<file path="src/rtl/memory_arbiter.sv">
// memory_arbiter: serializes instruction-fetch and data-access requests onto a
// single RAM port. Data requests win over fetches. Each transaction ends with a
// one-cycle ihit/dhit pulse, and read data is held in iload/dload.
//
// Optional feature macro: ARB_TIMEOUT_EN
//   When defined, a transaction whose RAM never reports ACCESS is aborted after
//   TIMEOUT wait cycles. The pending hit still pulses, the load register gets
//   zero (a write leaves dload alone) and the sticky timeout output is set.
//   When undefined, the arbiter waits indefinitely and has no timeout port.
//
// State   | meaning
// --------+-----------------------------------------------------------
// IDLE    | no transaction; arbitrate live requests, data first
// IFETCH  | instruction read on the RAM port, waiting for ACCESS
// DACCESS | data read or write on the RAM port, waiting for ACCESS
// RESP    | enables low, ihit or dhit high for this one cycle

module memory_arbiter #(
    parameter int unsigned TIMEOUT = 64
) (
    input  logic        CLK,
    input  logic        RST,
    input  logic        imemREN,
    input  logic [31:0] imemaddr,
    output logic [31:0] iload,
    output logic        ihit,
    input  logic        dmemREN,
    input  logic        dmemWEN,
    input  logic [31:0] dmemaddr,
    input  logic [31:0] dmemstore,
    output logic [31:0] dload,
    output logic        dhit,
    output logic        ramREN,
    output logic        ramWEN,
    output logic [31:0] ramaddr,
    output logic [31:0] ramstore,
    input  logic [31:0] ramload,
    input  logic [1:0]  ramstate
`ifdef ARB_TIMEOUT_EN
    ,
    output logic        timeout
`endif
);

    localparam logic [1:0] IDLE    = 2'd0;
    localparam logic [1:0] IFETCH  = 2'd1;
    localparam logic [1:0] DACCESS = 2'd2;
    localparam logic [1:0] RESP    = 2'd3;

    localparam logic [1:0] RAM_FREE   = 2'd0;
    localparam logic [1:0] RAM_BUSY   = 2'd1;
    localparam logic [1:0] RAM_ACCESS = 2'd2;
    localparam logic [1:0] RAM_ERROR  = 2'd3;

    // Reject out-of-range timeouts at elaboration rather than silently wrapping
    // the 10-bit wait counter.
    if (TIMEOUT < 2 || TIMEOUT > 1023) begin : g_bad_timeout
        $error("memory_arbiter: TIMEOUT must be in 2..1023");
    end

    logic [1:0] state;
    logic       is_write;
    logic       waiting;
    logic       ram_ready;
    logic       expire;
    logic       done;

    // ACCESS is the only RAM status that completes a transfer; FREE, BUSY and
    // ERROR all mean keep the request on the port and wait.
    assign waiting   = (state == IFETCH) || (state == DACCESS);
    assign ram_ready = (ramstate == RAM_ACCESS);

`ifdef ARB_TIMEOUT_EN
    localparam logic [9:0] TIMEOUT_LAST = 10'(TIMEOUT - 1);

    logic [9:0] wait_cnt;

    // Abort on the wait cycle where the counter reaches TIMEOUT-1 with no ACCESS,
    // so the transaction spends exactly TIMEOUT cycles waiting.
    assign expire = waiting && !ram_ready && (wait_cnt == TIMEOUT_LAST);

    // Wait-cycle counter: held at zero while idle so every grant starts fresh.
    always_ff @(posedge CLK or posedge RST) begin
        if (RST) begin
            wait_cnt <= '0;
        end else if (!waiting) begin
            wait_cnt <= '0;
        end else if (!ram_ready && !expire) begin
            wait_cnt <= wait_cnt + 10'd1;
        end
    end

    // Sticky abort flag; only reset clears it.
    always_ff @(posedge CLK or posedge RST) begin
        if (RST) begin
            timeout <= 1'b0;
        end else if (expire) begin
            timeout <= 1'b1;
        end
    end
`else
    assign expire = 1'b0;
`endif

    assign done = ram_ready || expire;

    // Arbitration FSM; every output is a register so the RAM and requester see
    // clean, glitch-free signals. Address and store data are captured at grant
    // and held afterwards, so live request inputs do not disturb a transfer.
    always_ff @(posedge CLK or posedge RST) begin
        if (RST) begin
            state    <= IDLE;
            is_write <= 1'b0;
            ihit     <= 1'b0;
            dhit     <= 1'b0;
            ramREN   <= 1'b0;
            ramWEN   <= 1'b0;
            ramaddr  <= '0;
            ramstore <= '0;
            iload    <= '0;
            dload    <= '0;
        end else begin
            ihit <= 1'b0;
            dhit <= 1'b0;
            case (state)
                IDLE: begin
                    if (dmemREN || dmemWEN) begin
                        // A simultaneous read and write request is treated as a write.
                        state    <= DACCESS;
                        is_write <= dmemWEN;
                        ramaddr  <= dmemaddr;
                        ramstore <= dmemstore;
                        ramWEN   <= dmemWEN;
                        ramREN   <= !dmemWEN;
                    end else if (imemREN) begin
                        state    <= IFETCH;
                        is_write <= 1'b0;
                        ramaddr  <= imemaddr;
                        ramREN   <= 1'b1;
                    end
                end
                IFETCH: begin
                    if (done) begin
                        state  <= RESP;
                        ramREN <= 1'b0;
                        ihit   <= 1'b1;
                        iload  <= ram_ready ? ramload : 32'h0;
                    end
                end
                DACCESS: begin
                    if (done) begin
                        state  <= RESP;
                        ramREN <= 1'b0;
                        ramWEN <= 1'b0;
                        dhit   <= 1'b1;
                        if (!is_write) begin
                            dload <= ram_ready ? ramload : 32'h0;
                        end
                    end
                end
                RESP: begin
                    state <= IDLE;
                end
                default: begin
                    state  <= IDLE;
                    ramREN <= 1'b0;
                    ramWEN <= 1'b0;
                end
            endcase
        end
    end

`ifndef SYNTHESIS
    // Structural invariants of the port protocol.
    a_one_hit : assert property (@(posedge CLK) disable iff (RST) !(ihit && dhit));
    a_one_en  : assert property (@(posedge CLK) disable iff (RST) !(ramREN && ramWEN));
    a_hit_len : assert property (@(posedge CLK) disable iff (RST) (ihit || dhit) |=> !(ihit || dhit));
`endif

    // Unused encodings are named for readability of the status decode only.
    logic unused_codes;
    assign unused_codes = ^{RAM_FREE, RAM_BUSY, RAM_ERROR};

endmodule

</file>
<file path="config.mk">
export PLATFORM = ihp-sg13g2
export DESIGN_NAME = memory_arbiter
export DESIGN_NICKNAME = d
export VERILOG_FILES = /design/src/rtl/memory_arbiter.sv
export SDC_FILE = /design/constraint.sdc
export NUM_CORES = 1
export LEC_CHECK = 0
export BUFFER_PORTS_ARGS = -buffer_cell sg13g2_buf_2
export CAP_MARGIN = 30
export CORE_MARGIN = 24
export CORE_UTILIZATION = 44
export DETAILED_ROUTE_END_ITERATION = 8
export PLACE_DENSITY = 0.79
export SKIP_CTS_REPAIR_TIMING = 1
export SLEW_MARGIN = 20
export SYNTH_ARGS = -nofsm -noshare
export SYNTH_HDL_FRONTEND = slang
export SYNTH_SLANG_ARGS = --single-unit
</file>
<file path="constraint.sdc">
create_clock -name CLK -period 2.49 [get_ports CLK]
set_input_delay 0.1245 -clock CLK [delete_from_list [all_inputs] [get_ports CLK]]
set_output_delay 0.1245 -clock CLK [all_outputs]
set_load 0.02 [all_outputs]
</file>
# --- After elaboration in Yosys (flattened, before gate mapping) ---
# Index checks and enable logic that the tools add are counted.
op_classes:
  n_lt_le_gt_ge: 0
  n_mul: 0
  n_shift: 0
  n_eq_ne: 8
  addsub: 0
  div: 0
  bitwise: 1
  n_reduce_logical: 14
  muxes: 17
ops:
  columns: ["operator", "count"]
  rows:
  - ["$mux W32", 2]
  - ["$mux W1", 9]
  - ["$reduce_and A3 Y1", 3]
  - ["$reduce_and A2 Y1", 4]
  - ["$eq A2 B2 Y1 const B", 3]
  - ["$mux W2", 3]
  - ["$pmux W2 S3", 1]
  - ["$reduce_bool A2 Y1", 3]
  - ["$ne A2 B2 Y1 const B", 2]
  - ["$pmux W1 S2", 2]
  - ["$ne A3 B3 Y1 const B", 1]
  - ["$eq A2 B1 Y1 const B", 1]
  - ["$logic_not A2 Y1", 1]
  - ["$ne A2 B1 Y1 const B", 1]
  - ["$reduce_or A2 Y1", 1]
  - ["$logic_not A1 Y1", 1]
  - ["$logic_or A1 B1 Y1", 1]
  - ["$not A1 Y1", 1]
word_totals:
  n_memories: 0
  word_cells: 50
  ramBits: 0
  rom_bits: 0
  ff_bits: 135
  out_inout_bits: 132
  latch_bits: 0

# --- Depth between registers and ports, before layout ---
# Gate-level depths: netlist (run 1).
logic_depth:
  ltp_word: 4
  mapped_depth: 6
  depth_no_buf: 3

# --- Worst setup path after synthesis (run 1) ---
# Ideal clock, no wire load.
synth_timing:
  kind: "register to register"
  start: "reg state[1]"
  end: "reg dload[0]"
  path_slack_ns: 1.431
  arrival_ns: 0.936
  required_ns: 2.368
  stages_incl_launch_ff: 6
  period_less_slack_ns: 1.059
  n_path_buf: 2
  setup_time_ns: 0.122
  cell_sequence: "dfrbpq_1 buf_8 inv_4 nor4_2 buf_8 mux2_1"
synth_between:
  elab_chain_cells: 2
synth_lines:
  columns: ["item", "line_no", "text"]
  rows:
  - ["start: declaration", "61", "logic [1:0] state;"]
  - ["start signal: assignment", "112", "state <= IDLE;"]
  - ["start signal: assignment", "129", "state <= DACCESS;"]
  - ["start signal: assignment", "136", "state <= IFETCH;"]
  - ["$eq A2 B2 Y1", "125", "case (state)"]
  - ["$reduce_and A3 Y1 (no source line)", null, null]
  - ["end signal: assignment", "157", "dload <= ram_ready ? ramload : 32'h0;"]
  - ["end: declaration", "31", "output logic [31:0] dload,"]
# No other way between the ends.
# A chain may end at the register's enable or synchronous reset.

# --- Worst setup path in the final report (run 1) ---
layout_timing:
  start: "reg state[1]"
  end: "reg dload[16]"
# Same word-level chain as after synthesis.

==> flow_summary.ini, run 1 <==
[status]
status = complete, but fails checks
violations = fanout limit

[die]
core_area_um2 = 22200
taps = 0
start_util = 0.453
top_level_ports = 267
dieWidth_um = 199
rows = 39
die-area_um2 = 39700
die_h_um = 199

[pwr]
vdd_drop_max_mv = 11.4
p_per_area_nw_per_um2 = 681
leakage_nw = 611

[final_layout]
final_cell_mix = 267 x buf_2, 159 x mux2_1, 135 x dfrbpq_1
diodes = 0
num-nets-final = 888
drive_gt1_frac = 0.425
syn2layout_area_growth_pct = 50.9
final_common_cell = buf_2

[place]
hpwl_mm = 20.5
routabilityCongestion = 0.614
numPortBuffers = 266

[detailed_routing]
dr_total_vias = 4330
drt_iter0_drc = 210
wl_per_cell_um = 36.9
route.detailed.drc = 0
firstDrtPassIters = 4
wl_mm = 28.0
ant_nets = 0
vias_per_cell = 5.71

[clock_network]
cts_tree = built
cts_buffers = 49
clkTransAtPathRegs_ns = 0.02
clock-sinks = 135
clock-root-buffer = buf_8
insertion_delay_ns = 0.37
h-tree-depth = 5
clockBufferDepth = 3

[logic_synthesis]
yosys.area.top_type = dfrbpq_1
syn_avg_cell_area_um2 = 29.2
synth_top_area_frac = 0.658
syn_inst = 344
synth_area_leaders = dfrbpq_1 66%, mux2_1 29%, buf_2 1.1%
synth_cell_types = 22
syn_nets = 479
yosysSeqAreaShare = 0.658
yosys_register_bits = 135
yosys_warnings = 1
netlist_area_um2 = 10100

[global_route]
grt_first_pass_wirelength_mm = 36.0
antenna_found_initial = 0
grt_util_all_layers = 0.0833
grt_overflow = 0
grt_max_degree = 17
grt_pass1_vias = 4441

[timing]
fin_skew_ns = 0.0153
period_needed_ns = 1.59
fanout_violations = 1
fmax_mhz = 628
setup_viol_count_final = 0
drv_slew = 0
hold_viol = 0
rsz0062_at_grt = no
fin_crit_sh = 0.639
tightest_slew_ns = 0.382
hold_slack_ns = 0.00836
slew_headroom = 0.848
fin_setup_tns_ns = 0

[run]
timing.max_cap.violations = 0

[critical_path]
critPathCaptureType = flip-flop
cp_max_fo = 8
required_ns = 2.74
arrival_ns = 1.84
critPathKind = flip-flop to flip-flop
cp-start-kind = flip-flop

[min_path]
hold_class = input pin to flip-flop
==> final cells by class <==
| cell class | instances | area, µm² |
|---|---|---|
| Inverter | 4 | 29.0 |
| Sequential cell | 135 | 6610 |
| Fill cell | 881 | 7050 |
| Timing Repair Buffer | 377 | 3820 |
| Clock buffer | 49 | 1500 |
| Multi-Input combinational cell | 186 | 3170 |
| Clock inverter | 7 | 38.1 |
==> worst max-delay path: stages, from the launching register on <==
cell      delay [ns]
dfrbpq_1        0.19
buf_1           0.18
inv_4           0.06
nor4_2          0.31
buf_1           0.26
buf_1           0.27
mux2_1          0.22
==> synthesized netlist by cell type <==
library cell / instances
or4_1: 1
buf_8: 4
nand3_1: 3
or2_1: 1
nor2_1: 3
a22oi_1: 1
o21ai_1: 4
nand2b_2: 1
buf_4: 3
dfrbpq_1: 135
mux2_1: 159
nor3_1: 2
nand2b_1: 2
inv_1: 3
buf_2: 12
mux2_2: 2
inv_4: 1
nand4_1: 1
nor2b_1: 2
nand2_1: 2
nor4_2: 1
a21oi_1: 1
==> stage by stage <==
step           area (µm²)   util  setup WS, ns  total power [W]  cells
2_1_floorplan       10100      -         0.979          0.00636    344
3_3_place_gp        12600  0.565         0.904          0.00749    636
3_5_place_dp        12600  0.565         0.849          0.00756    636
4_1_cts             14100  0.634         0.845           0.0103    692
5_1_grt             15200  0.683         0.749           0.0107    758
6_report            15200  0.683         0.898           0.0103    758
==> logic make-up after synthesis <==
group,after synthesis,synth area share
simple gates,19,0.0188
buf+inv,23,0.0272
mux,161,0.291
flops,135,0.658
compound gates,6,0.00559
==> final timing paths <==
kind                            depth (start not counted)  slack, ns                    start                       to
worst max register to register                          6       0.90     state[1]$_DFFE_PP0P_    dload[16]$_DFFE_PP0P_
min in group asynchronous                               2       0.03                      RST    dload[19]$_DFFE_PP0P_
max in group asynchronous                               5       1.64                      RST    iload[30]$_DFFE_PP0P_
worst min register to register                          1       0.31  ramaddr[26]$_DFFE_PP0P_  ramaddr[26]$_DFFE_PP0P_
worst min-delay path                                    4      0.008                  dmemREN     state[0]$_DFFE_PP0P_
worst max-delay path                                    6       0.90     state[1]$_DFFE_PP0P_    dload[16]$_DFFE_PP0P_
==> layer usage <==
| metal | track usage | wire (µm) |
|---|---|---|
| Metal2 | 0.201 | 15200 |
| Metal3 | 0.138 | 12400 |
| Metal4 | 0 | 338 |
| Metal5 | 0 | 0 |
==> registers in the layout (all words and copies together) (netlist names) <==
name,flops
is_write,1
iload,32
ramstore,32
ramWEN,1
state,2
dhit,1
ihit,1
dload,32
ramREN,1
ramaddr,32
==> report_power, final <==
| part | switching [W] | internal, W |
|---|---|---|
| registers | 0.000401 | 0.00442 |
| clock network | 0.000791 | 0.00191 |
| logic | 0.00141 | 0.00140 |
No activity file was read; power rests on OpenSTA's default activity.
==> inputs of run 2 (changes only) <==
- ABC_AREA: unset -> 1
- CORE_UTILIZATION: 44 -> 49
- PLACE_DENSITY: 0.79 -> 0.82
- clock period: 2.49 -> 1.59 ns (I/O delays scaled with it)
==> flow_summary.ini, run 2 <==
[clock_network]
cts_tree = built
h-tree-depth = 5
insertion_delay_ns = 0.36
clockBufferDepth = 3
clkTransAtPathRegs_ns = 0.03
cts_buffers = 49
clock-sinks = 135
clock-root-buffer = buf_8

[timing]
fmax_mhz = 663
fin_skew_ns = 0.0125
fanout_violations = 1
tightest_slew_ns = 0.294
fin_crit_sh = 0.949
period_needed_ns = 1.51
hold_viol = 0
fin_setup_tns_ns = 0
drv_slew = 0
setup_viol_count_final = 0
slew_headroom = 0.883

[pwr]
finalPower_w = 0.0164
p_per_area_nw_per_um2 = 999
power_frac_seq = 0.461
vdd_drop_max_mv = 15.8
pwr-share-clk = 0.261
leakage_nw = 433
internal-power_w = 0.0118
switching_share = 0.283
p_switching_w = 0.00465
pwr-share-comb = 0.278

[min_path]
min_to = ramaddr[9]$_DFFE_PP0P_
hold_class = input pin to flip-flop
holdPathStages = 4
hold_start = dmemaddr[9]

[global_route]
grt_pass1_vias = 5281
grt_use_metal3 = 0.143
antenna_found_initial = 0
use_metal4 = 0.00156
busiest_layer = Metal2
metal2_usage = 0.245
grt_util_all_layers = 0.0946
grt_overflow = 0
grt_first_pass_wirelength_mm = 39.6
grt_max_degree = 17

[final_layout]
drive_gt1_frac = 0.323
final_cells = 1021
num-nets-final = 1151
syn2layout_area_growth_pct = 57.6
diodes = 0
final_cell_mix = 267 x buf_2, 135 x dfrbpq_1, 129 x dlygate4sd3_1
final_area_um2 = 16500
final_common_cell = buf_2

[detailed_routing]
drt-metal2-wl_mm = 19.3
dr_wl_metal4_mm = 2.33
dr_total_vias = 6086
ant_nets = 0
wl_per_cell_um = 34.0
route.detailed.drc = 0
drt_iter0_drc = 590
vias_per_cell = 5.96
firstDrtPassIters = 5
wl_mm = 34.7
wl_metal3_mm = 13.1

[logic_synthesis]
synthMostInstantiatedCell = dfrbpq_1
synth_top_area_frac = 0.633
yosys_register_bits = 135
syn_nets = 662
yosys.area.top_type = dfrbpq_1
synth_cell_types = 19
synth_area_leaders = dfrbpq_1 63%, o21ai_1 8.5%, nand2_1 7.3%
yosysSeqAreaShare = 0.633
synth_common_cells = 135 x dfrbpq_1, 105 x nand2_1, 98 x o21ai_1
netlist_area_um2 = 10400
yosys_warnings = 1
ys.flop_type = dfrbpq_1
syn_inst = 527
syn_avg_cell_area_um2 = 19.8

[die]
core_area_um2 = 20400
die-area_um2 = 37600
top_level_ports = 267
start_util = 0.512
taps = 0
rows = 37
dieWidth_um = 194
die_h_um = 194

[place]
routabilityCongestion = 0.584
postPlaceCellArea_um2 = 12800
hpwl_mm = 21.8
placed_cells = 836
numPortBuffers = 266

[critical_path]
critPathKind = input pin to flip-flop
cp-start-kind = input pin
critPathCaptureType = flip-flop
arrival_ns = 1.73
required_ns = 1.81
reg2reg_to = ramstore[8]$_DFFE_PP0P_
cp_max_fo = 8
r2r_cells = 5
rrSetupSlack_ns = 0.32
r2r_start = state[1]$_DFFE_PP0P_

[status]
status = complete, but fails checks
violations = fanout limit

[run]
timing.max_cap.violations = 0
==> run 2: metal layers <==
metal,share of wire,vias up
Metal4,0.067,0
Metal3,0.38,296
Metal1,-,2819
Metal5,0,-
Metal2,0.55,2971
==> run 2: power groups by stage <==
stage,logic (W),clock network (W),registers [W]
after floorplan,0.00155,0,0.00832
after global placement,0.00406,0,0.00747
after detailed placement,0.00419,0,0.00752
after CTS,0.00423,0.00425,0.00752
after global routing,0.00490,0.00449,0.00768
final,0.00457,0.00430,0.00758
==> run 2: final cells by class <==
type                    count  area, µm²
fillers                   693       3940
clock buffers              49       1500
inverters                  43        241
multi-input cells         317       3000
repair buffers            470       5070
flip-flops and latches    135       6610
clock inverters             7       38.1
==> run 2: worst max path at each step <==
stage / startpoint / to / slack [ns] / cells after the start
2_1_floorplan: RST / dhit$_DFF_PP0_ / 0.12 / 1
3_3_place_gp: state[0]$_DFFE_PP0P_ / ramstore[15]$_DFFE_PP0P_ / 0.49 / 5
3_5_place_dp: state[1]$_DFFE_PP0P_ / ramstore[8]$_DFFE_PP0P_ / 0.40 / 5
4_1_cts: state[1]$_DFFE_PP0P_ / ramstore[10]$_DFFE_PP0P_ / 0.39 / 5
5_1_grt: ramstate[1] / dload[23]$_DFFE_PP0P_ / -0.009 / 9
6_report: ramstate[1] / dload[23]$_DFFE_PP0P_ / 0.08 / 9
==> run 2: per-stage QoR <==
stage | hold slack, ns | worst slack [ns] | util
4_1_cts | -0.117 | 0.387 | 0.704
5_1_grt | 0.0120 | -0.00910 | 0.807
6_report | 0.00128 | 0.0808 | 0.807
3_3_place_gp | 0.269 | 0.488 | 0.628
3_5_place_dp | 0.270 | 0.404 | 0.628
2_1_floorplan | 0.191 | 0.124 | -
==> run 2: cell families (layout without fill, tap and decap cells) <==
kind of cell           count (synthesis)  in the layout  share of synthesized area
AOI/OAI and AO/OA                    130            130                      0.113
and+or+nand+nor                      155            155                      0.119
buffers and inverters                 75            569                     0.0794
DFF                                  135            135                      0.633
muxes                                 32             32                     0.0556
==> run 2: worst max-delay path, cell delays in order <==
cell	delay [ns]
dlygate4sd3_1	0.36
buf_2	0.08
nand2_2	0.09
dlygate4sd3_1	0.43
nor3_2	0.11
nand2_2	0.09
buf_1	0.17
buf_1	0.18
o21ai_1	0.13
==> inputs of run 3 (changes only) <==
- CORE_MARGIN: 24 -> unset
==> flow_summary.ini, run 3 (synthesis results as in run 2) <==
[global_route]
grt_use_metal3 = 0.147
grt_util_all_layers = 0.0988
grt_pass1_vias = 5117
use_metal4 = 0.00178
antenna_found_initial = 0
grt_overflow = 0
grt_first_pass_wirelength_mm = 37.1
grt_max_degree = 17
metal2_usage = 0.259
busiest_layer = Metal2

[final_layout]
drive_gt1_frac = 0.327
final_common_cell = buf_2
final_area_um2 = 16400
diodes = 0
syn2layout_area_growth_pct = 56.8
final_cell_mix = 268 x buf_2, 135 x dfrbpq_1, 124 x dlygate4sd3_1
multi_input_area_um2 = 3000
num-nets-final = 1144
regArea_um2 = 6610
nFillCells = 716

[clock_network]
cts_tree = built
cts_buffers = 49
h-tree-depth = 5
clkTransAtPathRegs_ns = 0.02
clock-sinks = 135
insertion_delay_ns = 0.36
clockBufferDepth = 3
clock-root-buffer = buf_8

[status]
status = complete, but fails checks
violations = hold timing, fanout limit

[timing]
layout_setup_ws_ns = 0.0277
fin_skew_ns = 0.00754
hold_viol = 1
fin_crit_sh = 0.983
setup_viol_count_final = 0
hold_slack_ns = -0.0103
fin_setup_tns_ns = 0
drv_slew = 0
fmax_mhz = 640
slew_headroom = 0.899
fanout_violations = 1
tightest_slew_ns = 0.252
period_needed_ns = 1.56

[critical_path]
cpMostUsedCell = buf_1
crit_chain = dlygate4sd3_1 > buf_2 > nor2_2 > buf_1 > buf_1 > buf_1 > a21oi_1 > dlygate4sd3_1 > o21ai_1
cp_num_buf_inv = 6
max_stage_delay_ns = 0.40
cp-start-kind = input pin
cp_max_fo = 8
cp_slowest_cell = dlygate4sd3_1
r2r_cells = 5
cp_num_cells = 9
required_ns = 1.82
arrival_ns = 1.79
path_delay_family = buffers and inverters
critPathKind = input pin to flip-flop
critPathCaptureType = flip-flop

[place]
postPlaceCellArea_um2 = 12800
pre_cts_ws_ns = 0.392
routabilityCongestion = 0.607
numPortBuffers = 266
hpwl_mm = 19.8

[pwr]
vdd_drop_max_mv = 16.0
finalPower_w = 0.0162
p_per_area_nw_per_um2 = 990
leakage_nw = 472

[die]
top_level_ports = 267
rows = 38
core_area_um2 = 20900
start_util = 0.500
die-area_um2 = 32800
die_h_um = 181
dieWidth_um = 181
taps = 0

[detailed_routing]
drt_iter0_drc = 433
dr_total_vias = 5824
route.detailed.drc = 0
wl_per_cell_um = 29.9
wl_mm = 30.4
vias_per_cell = 5.74
ant_nets = 0
firstDrtPassIters = 4

[min_path]
holdPathStages = 4
hold_class = input pin to flip-flop

[run]
timing.max_cap.violations = 0
[run 3: cell types whose count changed in the layout (fill, tap and decap cells not counted)]
| cell | previous run | this run |
|---|---|---|
| buf_2 | 267 | 268 |
| buf_1 | 74 | 70 |
| dlygate4sd3_1 | 129 | 124 |
| buf_4 | 0 | 1 |
[run 3: worst register-to-register path, stage delays in order, from the launching register on]
cell and delay, ns:
dfrbpq_1 0.22, nor2_2 0.11, inv_1 0.08, nor2_2 0.18, buf_1 0.27, mux2_1 0.23
[run 3: final timing paths]
kind                                       from                  endpoint  slack [ns]
max                                     dmemWEN   ramaddr[11]$_DFFE_PP0P_        0.03
min                                dmemaddr[16]   ramaddr[16]$_DFFE_PP0P_       -0.01
max reg2reg                state[0]$_DFFE_PP0P_  ramstore[11]$_DFFE_PP0P_        0.39
min reg2reg                  ramREN$_DFFE_PP0P_        ramREN$_DFFE_PP0P_        0.29
max in group asynchronous                   RST   ramstore[0]$_DFFE_PP0P_        0.96
min in group asynchronous                   RST     dload[24]$_DFFE_PP0P_        0.04
[run 3: final cells by class]
type,instances,area share
flip-flops and latches,135,0.404
repair buffers,463,0.304
multi-input cells,317,0.183
clock buffers,49,0.0918
inverters,43,0.0147
clock inverters,7,0.00233
[run 3: stage by stage]
stage / instances / utilization
final: 1014 / 0.784
after global routing: 1014 / 0.784
after CTS: 890 / 0.687
after detailed placement: 834 / 0.613
after global placement: 834 / 0.613
after floorplan: 527 / -
[run 3: where the power goes]
group / switching [W] / internal [W] / total (W)
sequential: 0.000639 / 0.00692 / 0.00756
clock: 0.00125 / 0.00299 / 0.00424
combinational: 0.00254 / 0.00188 / 0.00441
[run 3: per-layer routing]
metal	part of all wire	wire, µm	vias up
Metal5	0	0	-
Metal4	0.056	1710	0
Metal3	0.38	11400	228
Metal2	0.57	17300	2783
Metal1	-	-	2813
